[src/rtl/debug_step_ctrl_pkg.sv]
// Shared definitions for the debug run/step/dump controller: command bytes,
// FSM state encoding and dump frame geometry.
package debug_step_ctrl_pkg;

  localparam logic [7:0] CMD_RUN  = 8'h43;
  localparam logic [7:0] CMD_STEP = 8'h53;
  localparam logic [7:0] CMD_DUMP = 8'h44;
  localparam logic [7:0] CMD_STOP = 8'h48;

  localparam int DUMP_WORDS = 5;
  localparam int DUMP_BYTES = 20;
  localparam int WORD_W     = 32;
  localparam int SNAP_W     = DUMP_WORDS * WORD_W;
  localparam int CNT_W      = 5;

  typedef enum logic [1:0] {
    ST_IDLE = 2'd0,
    ST_RUN  = 2'd1,
    ST_STEP = 2'd2,
    ST_DUMP = 2'd3
  } state_e;

endpackage

[src/rtl/debug_step_ctrl_dump_serializer.sv]
// Captures the EX/MEM latch fields on i_start and streams them out as a
// 20-byte LSB-first frame over a valid/ready byte interface.
module dump_serializer
  import debug_step_ctrl_pkg::*;
#(
  parameter int NB_REG  = 32,
  parameter int NB_CTRL = 9,
  parameter int NB_ADDR = 5
) (
  input  logic               i_clk,
  input  logic               i_reset,
  input  logic               i_start,
  input  logic [NB_REG-1:0]  i_pc_eight,
  input  logic [NB_REG-1:0]  i_alu_result,
  input  logic [NB_REG-1:0]  i_w_data,
  input  logic [NB_ADDR-1:0] i_data_addr,
  input  logic [NB_CTRL-1:0] i_control_from_ex,
  input  logic               i_tx_ready,
  output logic               o_tx_valid,
  output logic [7:0]         o_tx_data,
  output logic               o_done
);

  logic [SNAP_W-1:0] snap_q, snap_d, snap_new;
  logic [CNT_W-1:0]  cnt_q, cnt_d;
  logic              valid_q, valid_d;
  logic [7:0]        data_q, data_d;
  logic              xfer;

  function automatic logic [7:0] byte_sel(input logic [SNAP_W-1:0] s,
                                          input logic [CNT_W-1:0]  idx);
    return s[{idx, 3'b000} +: 8];
  endfunction

  // Word 0 sits in the low bits so byte index n maps directly to bits 8n+7:8n.
  assign snap_new = {WORD_W'(i_control_from_ex), WORD_W'(i_data_addr),
                     WORD_W'(i_w_data), WORD_W'(i_alu_result),
                     WORD_W'(i_pc_eight)};

  assign xfer = valid_q && i_tx_ready;

  always_comb begin
    snap_d  = snap_q;
    cnt_d   = cnt_q;
    valid_d = valid_q;
    data_d  = data_q;
    o_done  = 1'b0;
    if (i_start) begin
      snap_d  = snap_new;
      cnt_d   = '0;
      valid_d = 1'b1;
      data_d  = snap_new[7:0];
    end else if (xfer) begin
      if (cnt_q == CNT_W'(DUMP_BYTES - 1)) begin
        valid_d = 1'b0;
        cnt_d   = '0;
        o_done  = 1'b1;
      end else begin
        cnt_d  = cnt_q + 1'b1;
        data_d = byte_sel(snap_q, cnt_d);
      end
    end
  end

  always_ff @(posedge i_clk) begin
    if (i_reset) begin
      snap_q  <= '0;
      cnt_q   <= '0;
      valid_q <= 1'b0;
      data_q  <= '0;
    end else begin
      snap_q  <= snap_d;
      cnt_q   <= cnt_d;
      valid_q <= valid_d;
      data_q  <= data_d;
    end
  end

  assign o_tx_valid = valid_q;
  assign o_tx_data  = data_q;

endmodule

[src/rtl/debug_step_ctrl.sv]
// Debug unit FSM: UART commands run, single-step, stop or dump the pipeline;
// a dump streams the EX/MEM latch snapshot through dump_serializer.
module debug_step_ctrl
  import debug_step_ctrl_pkg::*;
#(
  parameter int NB_REG  = 32,
  parameter int NB_CTRL = 9,
  parameter int NB_ADDR = 5
) (
  input  logic               i_clk,
  input  logic               i_reset,
  input  logic               i_rx_valid,
  input  logic [7:0]         i_rx_data,
  input  logic               i_halt,
  input  logic [NB_REG-1:0]  i_pc_eight,
  input  logic [NB_REG-1:0]  i_alu_result,
  input  logic [NB_REG-1:0]  i_w_data,
  input  logic [NB_ADDR-1:0] i_data_addr,
  input  logic [NB_CTRL-1:0] i_control_from_ex,
  output logic               o_dunit_clk_en,
  output logic               o_tx_valid,
  output logic [7:0]         o_tx_data,
  input  logic               i_tx_ready,
  output logic               o_halted
);

  state_e state_q, state_d;
  logic   clk_en_q, clk_en_d;
  logic   halted_q, halted_d;
  logic   start_q, start_d;
  logic   ser_done;
  logic   cmd_run, cmd_step, cmd_dump, cmd_stop;

  assign cmd_run  = i_rx_valid && (i_rx_data == CMD_RUN);
  assign cmd_step = i_rx_valid && (i_rx_data == CMD_STEP);
  assign cmd_dump = i_rx_valid && (i_rx_data == CMD_DUMP);
  assign cmd_stop = i_rx_valid && (i_rx_data == CMD_STOP);

  always_comb begin
    state_d  = state_q;
    halted_d = halted_q | i_halt;
    unique case (state_q)
      ST_IDLE: begin
        if (cmd_run && !halted_q)       state_d = ST_RUN;
        else if (cmd_step && !halted_q) state_d = ST_STEP;
        else if (cmd_dump)              state_d = ST_DUMP;
      end
      ST_RUN:  if (cmd_stop || i_halt) state_d = ST_IDLE;
      ST_STEP: state_d = ST_DUMP;
      ST_DUMP: if (ser_done) state_d = ST_IDLE;
      default: state_d = ST_IDLE;
    endcase
    // Enable is registered from the next state so it rises the cycle after acceptance.
    clk_en_d = (state_d == ST_RUN) || (state_d == ST_STEP);
    start_d  = (state_d == ST_DUMP) && (state_q != ST_DUMP);
  end

  always_ff @(posedge i_clk) begin
    if (i_reset) begin
      state_q  <= ST_IDLE;
      clk_en_q <= 1'b0;
      halted_q <= 1'b0;
      start_q  <= 1'b0;
    end else begin
      state_q  <= state_d;
      clk_en_q <= clk_en_d;
      halted_q <= halted_d;
      start_q  <= start_d;
    end
  end

  // start_q is high during the first DUMP cycle, when the snapshot is taken.
  dump_serializer #(
    .NB_REG  (NB_REG),
    .NB_CTRL (NB_CTRL),
    .NB_ADDR (NB_ADDR)
  ) u_dump_serializer (
    .i_clk             (i_clk),
    .i_reset           (i_reset),
    .i_start           (start_q),
    .i_pc_eight        (i_pc_eight),
    .i_alu_result      (i_alu_result),
    .i_w_data          (i_w_data),
    .i_data_addr       (i_data_addr),
    .i_control_from_ex (i_control_from_ex),
    .i_tx_ready        (i_tx_ready),
    .o_tx_valid        (o_tx_valid),
    .o_tx_data         (o_tx_data),
    .o_done            (ser_done)
  );

  assign o_dunit_clk_en = clk_en_q;
  assign o_halted       = halted_q;

endmodule

[config.mk]
export PLATFORM = asap7
export DESIGN_NAME = debug_step_ctrl
export DESIGN_NICKNAME = d
export VERILOG_FILES = /design/src/rtl/debug_step_ctrl_pkg.sv /design/src/rtl/debug_step_ctrl_dump_serializer.sv /design/src/rtl/debug_step_ctrl.sv
export SDC_FILE = /design/constraint.sdc
export NUM_CORES = 1
export LEC_CHECK = 0
export BUFFER_PORTS_ARGS = -buffer_cell BUFx2_ASAP7_75t_R
export CAP_MARGIN = 15
export CORE_MARGIN = 1
export CORE_UTILIZATION = 45
export CORNER = TC
export DETAILED_ROUTE_END_ITERATION = 6
export GPL_ROUTABILITY_DRIVEN = 0
export PLACE_DENSITY = 0.71
export RECOVER_POWER = 50
export SYNTH_ARGS = -nofsm -noshare
export SYNTH_HDL_FRONTEND = slang
export SYNTH_HIERARCHICAL = 1
export SYNTH_MINIMUM_KEEP_SIZE = 0
export SYNTH_SLANG_ARGS = --single-unit
[constraint.sdc]
# times in ps, capacitances in fF
create_clock -name i_clk -period 315 [get_ports i_clk]
set_clock_uncertainty 10 [all_clocks]
set_input_delay 94.5 -clock i_clk [delete_from_list [all_inputs] [get_ports i_clk]]
set_output_delay 94.5 -clock i_clk [all_outputs]
set_load 5 [all_outputs]
==> flow_summary_export.csv, run 1 <==
group,metric,value,unit
outcome,status,"finished with violations",
outcome,failed_checks,"negative setup slack",
sta,hold_violations,0,
final_layout,postLayoutCoreUtil,0.5673,
global_route,grt_use_m3,0.1796,
synth,async_flop_share,0,
clock_tree,cts_buffers,17,
setup_path,worstSetupPathType,"reg -> reg",
floorplan,start_util,0.4619,
synth,synthCells,687,
clock_tree,clk_latency,84,ps
setup_path,worstRegToRegCells,9,
setup_path,worst_setup_path_start_kind,"flip-flop",
global_route,top_usage_layer,"M2",
sta,worst_slack,-5.999,ps
synth,synth_top_area_frac,0.4069,
final_layout,diodes,0,
routing,route.final.wire_length,2.123,mm
setup_path,startpoint,"u_dump_serializer/cnt_q[1]$_SDFFE_PP0P_",
final_layout,drive_gt1_frac,0.5306,
synth,synth.avg_cell_area,0.1346,sq um
synth,ys.flop_type,"DFFHQNx1",
routing,post_drt_via_cell_ratio,7.358,
synth,syn-num-nets,810,
final_layout,area_growth,22.82,%
clock_tree,root_buffer,"BUFx4",
floorplan,dieHeight,16.33,microns
floorplan,pin_count,134,
setup_path,crit_fanout,5,
setup_path,crit_required,370,ps
clock_tree,tritoncts,"built",
sta,slew_violations,0,
global_route,grt_max_degree,103,
routing,route.vias.total,7020,
clock_tree,hold_buffers,0,
power,finalPower,1131,uW
power,p_leak,0.1255,uW
setup_path,r2r_setup_slack,-6,ps
synth,yosys-top-cells-area,"DFFHQNx1 41%, OA211x2 15%, NAND2x1 11%, AO21x1 4.3%, BUFx2 3.7%",
floorplan,dieArea,266.8,sq um
clock_tree,cts.sinks,129,
synth,ys_types,40,
sta,relSlewSlack,0.5924,
routing,dr.pass1.iters,4,
clock_tree,cts_max_path_buffers,2,
synth,synth_top_area_cell,"DFFHQNx1",
floorplan,num_rows,52,
power,p_per_area,9959,nW/um^2
setup_path,cp_cell_sequence,"BUFx6f -> OR2x6 -> AND2x4 -> OR2x2 -> BUFx3 -> OA21x2 -> AO32x1 -> AO222x2 -> AOI221x1",
floorplan,die_w,16.33,microns
final_layout,fill_cells,981,
setup_path,max_stage_delay,67,ps
sta,layout_min_cycle_time,321.0,ps
global_route,overflow,0,
clock_tree,htree_levels,4,
routing,drtIter0Drc,182,
global_route,gr-usage-m4,0.03839,
routing,wire_per_inst,2.225,microns
placement,port_buffers,133,
power,ir_worst_vdd,3.654,mV
final_layout,nets,960,
sta,rsz0062_at_grt,"true",
routing,final_antenna_net_count,0,
synth,synthesis.area,92.45,sq um
global_route,grt_pass1_wl,3.294,mm
global_route,grtUsagem2,0.2232,
sta,setup_viol,5,
setup_path,cp_slowest_cell,"DFFHQNx2",
setup_path,setup.worst_path.end,"u_dump_serializer/o_tx_data[0]$_SDFFE_PP0P_",
global_route,grt_pass1_vias,6569,
placement,dp_hpwl,1.643,mm
sta,finalSetupTns,-10.94,ps
clock_tree,cts.clk_slew.worst_paths,15,ps
synth,ys_seq_elements,129,
setup_path,end_kind,"flip-flop",
job,maxCapViolCount,0,
sta,tightest_slew,130.4,ps
synth,yosys_warnings,33,
sta,max_freq,3115,MHz
sta,finalCritPeriodShare,1.019,
synth,ys_seq_area_frac,0.4069,
setup_path,r2r_start,"u_dump_serializer/cnt_q[1]$_SDFFE_PP0P_",
setup_path,cp.arrival,376,ps
setup_path,r2r_end,"u_dump_serializer/o_tx_data[0]$_SDFFE_PP0P_",
floorplan,design.core.area,200.2,sq um
worst_hold_path,min_path_type,"in -> reg",
routing,route.detailed.drc,0,
global_route,track_usage,0.09710,
==> Yosys cell counts, types with 12 or more instances <==
cell,count
DFFHQNx1,129
OA211x2,122
NAND2x1,120
BUFx2,47
AO21x1,45
INVx1,39
AND2x2,33
OR2x2,18
OR3x1,17
OA21x2,16
AND3x1,13
AOI21x1,12
OA22x2,12
==> metrics by stage <==
stage / cells / area (sq um) / setup slack [ps] / hold WS, ps
after global routing: 954 / 113.5 / -11.52 / 17.75
after detailed placement: 912 / 105.6 / -7.009 / 52.92
after global placement: 912 / 105.6 / -6.499 / 51.65
after floorplan: 687 / 92.45 / 5.647 / 48.72
final: 954 / 113.5 / -5.999 / 21.53
after CTS: 949 / 112.7 / -6.564 / 20.39
==> report_power, final <==
group | total, uW | internal, uW | leakage (uW) | switching, uW
Combinational | 41.5 | 22.8 | 0.0879 | 18.6
Clock | 602 | 392 | 0.00937 | 210
Sequential | 488 | 487 | 0.0283 | 0.200
Total | 1130 | 902 | 0.126 | 228
==> worst max-delay path, delay by kind of cell (launching register included) <==
family	cells	cell delay (ps)
AOI/OAI and AO/OA	4	107
and+or+nand+nor	3	71
DFF	1	67
buffers and inverters	2	47
==> cells in the final DEF, fill, tap and decap left out, types with 8 or more instances in the layout <==
| cell type | synthesis | routed |
|---|---|---|
| OA22x2 | 12 | 12 |
| NOR2x1 | 9 | 8 |
| BUFx2 | 47 | 135 |
| BUFx3 | 3 | 37 |
| BUFx10 | 0 | 18 |
| OR2x2 | 18 | 18 |
| BUFx6f | 4 | 10 |
| INVx1 | 39 | 35 |
| OR3x1 | 17 | 17 |
| NAND2x1 | 120 | 118 |
| AO21x1 | 45 | 45 |
| AND3x1 | 13 | 11 |
| AND2x2 | 33 | 32 |
| DFFHQNx1 | 129 | 127 |
| OA21x2 | 16 | 16 |
| OA211x2 | 122 | 122 |
| AOI21x1 | 12 | 12 |
==> worst min path at each step <==
stage	start	depth (start not counted)	slack (ps)	to
after floorplan	u_dump_serializer/o_tx_data[0]$_SDFFE_PP0P_	1	49	u_dump_serializer/o_tx_data[0]$_SDFFE_PP0P_
after global placement	u_dump_serializer/o_tx_data[3]$_SDFFE_PP0P_	1	52	u_dump_serializer/o_tx_data[3]$_SDFFE_PP0P_
after detailed placement	u_dump_serializer/o_tx_data[3]$_SDFFE_PP0P_	1	53	u_dump_serializer/o_tx_data[3]$_SDFFE_PP0P_
after CTS	i_control_from_ex[5]	3	20	u_dump_serializer/snap_q[133]$_SDFFE_PP0P_
after global routing	i_control_from_ex[6]	3	18	u_dump_serializer/snap_q[134]$_SDFFE_PP0P_
final	i_control_from_ex[6]	3	22	u_dump_serializer/snap_q[134]$_SDFFE_PP0P_
==> per-layer routing <==
metal,vias to the layer above,routed length (microns)
M1,2738,-
M3,426,969
M7,-,0
M5,0,106
M6,0,0
M2,3760,835
M4,96,212
==> state kept, by name, indices dropped and copies added, names as in the netlist <==
| name | cells |
|---|---|
| u_dump_serializer/cnt_q | 5 |
| state_q | 2 |
| o_halted | 1 |
| start_q | 1 |
| o_dunit_clk_en | 1 |
| u_dump_serializer/o_tx_data | 8 |
| u_dump_serializer/o_tx_valid | 1 |
| u_dump_serializer/snap_q | 110 |
==> area by class of cell <==
class	count	area, sq um	area share
Clock buffer	26	5.745	0.05059
Clock inverter	6	0.5686	0.005008
Inverter	40	1.866	0.01644
Multi-Input combinational cell	463	48.95	0.4310
Sequential cell	129	37.65	0.3315
Tap cell	104	3.033	0.02671
Timing Repair Buffer	186	15.75	0.1387
==> what timing repair did <==
item                       CTS  global route
setup buffers                5             5
setup endpoints to repair    7            10
gates resized for setup      7            10
pin swaps                   11             6
gates cloned                 0             0
==> cells by family after synthesis <==
kind of cell | count (synthesis) | share of synthesized area
AOI/OAI and AO/OA | 229 | 0.2884
and+or+nand+nor | 231 | 0.2328
buffers and inverters | 95 | 0.06655
xor gates and xnor gates | 3 | 0.005362
DFF | 129 | 0.4069
No activity file was read; power rests on OpenSTA's default activity.
==> run 2: changes to the inputs <==
--- a/config.mk
+++ b/config.mk
@@ -7,12 +7,13 @@
 export LEC_CHECK = 0
 export BUFFER_PORTS_ARGS = -buffer_cell BUFx2_ASAP7_75t_R
 export CAP_MARGIN = 15
+export CORE_ASPECT_RATIO = 0.75
 export CORE_MARGIN = 1
-export CORE_UTILIZATION = 45
+export CORE_UTILIZATION = 51
 export CORNER = TC
 export DETAILED_ROUTE_END_ITERATION = 6
 export GPL_ROUTABILITY_DRIVEN = 0
-export PLACE_DENSITY = 0.71
+export PLACE_DENSITY = 0.78
 export RECOVER_POWER = 50
 export SYNTH_ARGS = -nofsm -noshare
 export SYNTH_HDL_FRONTEND = slang
==> constraint.sdc (replaced) <==
# times in ps, capacitances in fF
create_clock -name i_clk -period 260 [get_ports i_clk]
set_clock_uncertainty 10 [all_clocks]
set_input_delay 78 -clock i_clk [delete_from_list [all_inputs] [get_ports i_clk]]
set_output_delay 78 -clock i_clk [all_outputs]
set_load 5 [all_outputs]
==> run 2 against run 1 <==
The run still ends with negative setup slack unresolved. Non-clock buffer count rose by 24. Flip-flop and latch count did not move. Total power rose by 20%. Count of clock-buffer cells in the layout rose by 3. Sequential share of layout area fell by 0.40 points. Register-to-register slack got worse by 51 ps. Highest routed layer unchanged. Global-route usage rose by 1.5 points. Maximum frequency rose by 1.3%. Critical path depth did not move.
==> flow_summary_export.csv, run 2 (synthesis gave the netlist of run 1 again) <==
group,metric,value,unit
final_layout,drive_gt1_frac,0.5378,
global_route,grt_pass1_wl,3.351,mm
power,power.clock.fraction,0.526,
sta,rsz0062_at_grt,"true",
global_route,overflow,0,
routing,route.vias.total,7317,
power,switchingPower,263.3,uW
floorplan,pin_count,134,
routing,wire_per_inst,2.275,microns
clock_tree,cts.clk_slew.worst_paths,14,ps
clock_tree,cts.sinks,129,
outcome,status,"finished with violations",
sta,tightest_slew,170.1,ps
global_route,grtUsagem2,0.2709,
final_layout,nets,984,
power,power.internal,1094,uW
worst_hold_path,min_path_type,"in -> reg",
final_layout,final_common_cell,"BUFx2",
setup_path,r2r_start,"u_dump_serializer/cnt_q[1]$_SDFFE_PP0P_",
setup_path,startpoint,"u_dump_serializer/cnt_q[1]$_SDFFE_PP0P_",
clock_tree,cts_max_path_buffers,2,
sta,layout_min_cycle_time,316.9,ps
final_layout,top_register,"u_dump_serializer/snap_q",
floorplan,design.core.area,175.7,sq um
power,p_per_area,11820,nW/um^2
worst_hold_path,hold_start,"i_control_from_ex[5]",
floorplan,die_w,17.55,microns
sta,finalCritPeriodShare,1.219,
global_route,grt_max_degree,103,
clock_tree,hold_buffers,0,
routing,final_antenna_net_count,0,
final_layout,final_cells,958,
routing,post_drt_via_cell_ratio,7.638,
final_layout,diodes,0,
clock_tree,clk_latency,84,ps
clock_tree,root_buffer,"BUFx4",
sta,max_freq,3155,MHz
routing,dr.pass1.iters,5,
power,finalPower,1358,uW
clock_tree,tritoncts,"built",
setup_path,cp.arrival,373,ps
floorplan,num_rows,42,
outcome,failed_checks,"negative setup slack",
final_layout,layout_common_cells,"131 x BUFx2, 128 x DFFHQNx1, 122 x OA211x2, 120 x NAND2x1, 66 x BUFx3",
setup_path,end_kind,"flip-flop",
sta,slew_violations,0,
global_route,top_usage_layer,"M2",
power,p_leak,0.1294,uW
routing,wl_m2,843,microns
routing,route.detailed.drc,0,
floorplan,start_util,0.5261,
routing,drtIter0Drc,234,
routing,wl_m4,285,microns
sta,worst_slack,-56.95,ps
global_route,grt_use_m3,0.2013,
placement,placedCellCount,912,
global_route,gr-usage-m4,0.04404,
final_layout,largest_reg_flops,110,
routing,routed-wl-m3,960,microns
clock_tree,htree_levels,4,
floorplan,dieHeight,13.66,microns
sta,hold_violations,0,
sta,relSlewSlack,0.4683,
global_route,track_usage,0.1122,
global_route,grt_pass1_vias,6800,
routing,route.final.wire_length,2.179,mm
sta,holdWs,6.210,ps
power,p_comb_frac,0.038,
clock_tree,cts_buffers,17,
job,maxCapViolCount,0,
power,ir_worst_vdd,7.963,mV
power,swShare,0.1939,
setup_path,crit_fanout,10,
sta,setup_viol,92,
setup_path,worstSetupPathType,"reg -> reg",
setup_path,crit_required,316,ps
placement,port_buffers,133,
final_layout,area_growth,24.29,%
floorplan,dieArea,239.7,sq um
placement,dp_hpwl,1.670,mm
setup_path,worst_setup_path_start_kind,"flip-flop",
power,pwr-share-seq,0.436,
[run 2: area by class of cell]
type                       instances  area, sq um
clock inverter                     3       0.2479
multi-input combinational        463        49.12
clock buffer                      29        5.905
fill                             851        60.84
tap                               84        2.449
inverter                          40        1.779
sequential                       129        37.63
timing repair buffer             210        17.77
[run 2: power groups by stage]
stage	Sequential, uW	Combinational, uW	Clock (uW)
CTS	591	51.8	718
global placement	609	50.3	0
global route	590	54.5	740
finish	591	52.2	714
floorplan	609	14.9	0
detailed placement	609	51.0	0
[run 2: worst max-delay path, cell delays in order, from the launching register on]
cell and delay [ps]:
DFFHQNx2 60, BUFx6f 25, BUFx3 28, NOR2x2 13
AND3x1 20, AO21x1 23, OR3x1 33, OR3x1 29
AO222x2 42, AOI221x1 16
[run 2: repair_timing]
| item | in CTS | in global routing |
|---|---|---|
| endpoints found under the setup margin | 24 | 25 |
| setup buffers | 12 | 2 |
| pin swaps | 8 | 1 |
| resized for setup | 21 | 1 |
[run 2: per-stage QoR]
stage,cell area (sq um),worst slack [ps],setup TNS (ps),util
after floorplan,92.99,-45.21,-315.2,-
after global placement,107.4,-52.24,-443.1,0.6110
after detailed placement,107.4,-56.45,-469.0,0.6110
after CTS,115.2,-53.83,-552.0,0.6553
after global routing,114.9,-61.88,-1963,0.6538
final,114.9,-56.95,-1384,0.6538
[run 2: path summary, 6_finish.rpt]
check / depth (start not counted) / slack [ps] / endpoint
max reg2reg: 9 / -57 / u_dump_serializer/o_tx_data[0]$_SDFFE_PP0P_
min: 3 / 6 / u_dump_serializer/snap_q[133]$_SDFFE_PP0P_
min reg2reg: 2 / 54 / u_dump_serializer/snap_q[131]$_SDFFE_PP0P_
max: 9 / -57 / u_dump_serializer/o_tx_data[0]$_SDFFE_PP0P_
[run 2: per-layer routing]
metal | share of wire | vias to the layer above
M1 | - | 2786
M2 | 0.39 | 3833
M3 | 0.44 | 609
M4 | 0.13 | 89
M5 | 0.041 | 0
M6 | 0 | 0
M7 | 0 | -
==> run 3: changes to the inputs <==
--- a/config.mk
+++ b/config.mk
@@ -7,13 +7,15 @@
 export LEC_CHECK = 0
 export BUFFER_PORTS_ARGS = -buffer_cell BUFx2_ASAP7_75t_R
 export CAP_MARGIN = 15
+export CELL_PAD_IN_SITES_DETAIL_PLACEMENT = 1
+export CELL_PAD_IN_SITES_GLOBAL_PLACEMENT = 1
 export CORE_ASPECT_RATIO = 0.75
 export CORE_MARGIN = 1
-export CORE_UTILIZATION = 51
+export CORE_UTILIZATION = 40
 export CORNER = TC
 export DETAILED_ROUTE_END_ITERATION = 6
 export GPL_ROUTABILITY_DRIVEN = 0
-export PLACE_DENSITY = 0.78
+export PLACE_DENSITY_LB_ADDON = 0.1
 export RECOVER_POWER = 50
 export SYNTH_ARGS = -nofsm -noshare
 export SYNTH_HDL_FRONTEND = slang
==> run 3 against run 2 <==
The run still ends with negative setup slack unresolved. Final area up 1.8%. Sequential share of layout area is 0.57 points lower. Critical path depth decreased by 1. Worst hold slack worse by 2.3 ps.
==> flow_summary_export.csv, run 3 (synthesis gave the netlist of run 1 again) <==
group,metric,value,unit
setup_path,worstSetupPathType,"reg -> reg",
floorplan,dieHeight,15.17,microns
setup_path,critPathBufInv,1,
setup_path,end_kind,"flip-flop",
setup_path,crit_family,"compound AO/OA/AOI/OAI gates",
final_layout,top_register,"u_dump_serializer/snap_q",
routing,route.vias.total,7142,
final_layout,layout_common_cells,"128 x DFFHQNx1, 122 x BUFx2, 122 x OA211x2, 119 x NAND2x1, 75 x BUFx3",
routing,wire_per_inst,2.499,microns
worst_hold_path,min_path_type,"in -> reg",
setup_path,cp.arrival,387,ps
placement,port_buffers,133,
floorplan,start_util,0.4077,
floorplan,die_w,19.55,microns
clock_tree,tritoncts,"built",
power,ir_worst_vdd,4.284,mV
clock_tree,cts.clk_slew.worst_paths,17,ps
setup_path,worst_setup_path_start_kind,"flip-flop",
final_layout,area_growth,26.49,%
worst_hold_path,min_path_cells,3,
setup_path,worstRegToRegCells,8,
clock_tree,htree_levels,4,
clock_tree,clk_latency,87,ps
clock_tree,cts_buffers,17,
setup_path,cp_common_cell,"OR3x1",
routing,post_drt_via_cell_ratio,7.310,
sta,slew_violations,0,
floorplan,dieArea,296.6,sq um
global_route,grt_pass1_vias,6928,
final_layout,drive_gt1_frac,0.5460,
routing,routed-wl-m3,1.122,mm
setup_path,cp_cell_sequence,"BUFx6f -> AND2x4 -> AO21x1 -> OA221x2 -> OR3x1 -> OR3x1 -> AO222x2 -> AOI221x1",
routing,dr.pass1.iters,4,
setup_path,crit_fanout,6,
placement,dp_hpwl,1.874,mm
sta,rsz0062_at_grt,"true",
setup_path,cp_slowest_cell,"DFFHQNx2",
power,p_per_area,11200,nW/um^2
sta,worst_slack,-71.23,ps
sta,hold_violations,0,
global_route,overflow,0,
global_route,grt_max_degree,65,
sta,max_freq,3019,MHz
job,maxCapViolCount,0,
routing,route.detailed.drc,0,
setup_path,crit_required,316,ps
routing,wl_m2,1.084,mm
final_layout,fill_cells,1540,
final_layout,diodes,0,
final_layout,nets,991,
setup_path,cp.depth,8,
routing,route.final.wire_length,2.442,mm
floorplan,design.core.area,226.7,sq um
outcome,failed_checks,"negative setup slack",
routing,final_antenna_net_count,0,
sta,setup_viol,23,
global_route,track_usage,0.1003,
power,p_leak,0.1307,uW
sta,tightest_slew,116.5,ps
routing,drtIter0Drc,229,
sta,holdWs,3.952,ps
setup_path,max_stage_delay,72,ps
final_layout,final_common_cell,"DFFHQNx1",
floorplan,pin_count,134,
sta,finalCritPeriodShare,1.274,
clock_tree,cts.sinks,129,
global_route,grt_pass1_wl,3.720,mm
power,finalPower,1310,uW
routing,wl_m4,150,microns
sta,layout_min_cycle_time,331.2,ps
clock_tree,cts_max_path_buffers,2,
clock_tree,hold_buffers,0,
sta,relSlewSlack,0.6358,
clock_tree,root_buffer,"BUFx4",
final_layout,largest_reg_flops,110,
floorplan,num_rows,48,
outcome,status,"finished with violations",
## run 3: final timing paths
| kind | startpoint | end | slack (ps) |
|---|---|---|---|
| min | i_control_from_ex[6] | u_dump_serializer/snap_q[134]$_SDFFE_PP0P_ | 4 |
| min reg2reg | u_dump_serializer/snap_q[134]$_SDFFE_PP0P_ | u_dump_serializer/snap_q[134]$_SDFFE_PP0P_ | 54 |
| max reg2reg | u_dump_serializer/cnt_q[1]$_SDFFE_PP0P_ | u_dump_serializer/o_tx_data[0]$_SDFFE_PP0P_ | -71 |
| max | u_dump_serializer/cnt_q[1]$_SDFFE_PP0P_ | u_dump_serializer/o_tx_data[0]$_SDFFE_PP0P_ | -71 |
## run 3: worst min-delay path: cells and delay by family
family / cells / cell delay [ps]
buf+inv: 1 / 15
simple gates: 1 / 10
compound gates: 1 / 9
## run 3: routing by layer
layer	GRT usage	part of all wire	vias to the layer above
M1	-	-	2799
M2	0.2430	0.44	3910
M3	0.1904	0.46	346
M4	0.02685	0.061	87
M5	0.02876	0.035	0
M6	0	0	0
M7	0	0	-
## run 3: repair_timing
| item | 4_1_cts | 5_1_grt |
|---|---|---|
| resized for setup | 16 | 12 |
| pin swaps | 1 | 4 |
| setup endpoints to repair | 24 | 24 |
| setup buffers | 11 | 6 |
## run 3: final cells by class
cell class / instances / area (sq um) / area share
multi-input cells: 463 / 49.21 / 0.4208
flip-flops and latches: 129 / 37.63 / 0.3218
repair buffers: 217 / 18.40 / 0.1573
clock buffers: 18 / 3.805 / 0.03254
clock inverters: 14 / 3.222 / 0.02755
well taps: 96 / 2.799 / 0.02394
inverters: 40 / 1.881 / 0.01608
## run 3: per-stage QoR
step | setup TNS (ps) | instances | worst slack (ps) | util | area, sq um
finish | -721.9 | 977 | -71.23 | 0.5158 | 116.9
global route | -906.4 | 977 | -77.17 | 0.5158 | 116.9
CTS | -737.4 | 971 | -69.56 | 0.5116 | 116.0
detailed placement | -518.7 | 928 | -71.12 | 0.4751 | 107.7
global placement | -498.3 | 928 | -65.73 | 0.4751 | 107.7
floorplan | -315.2 | 687 | -45.21 | - | 92.99
## run 3: where the power goes
group          internal [uW]  leakage (uW)  switching, uW  total, uW
Clock                    352       0.00818            318        670
Combinational           28.4        0.0942           23.3       51.9
Sequential               588        0.0283          0.247        588
Total                    968         0.131            342       1310
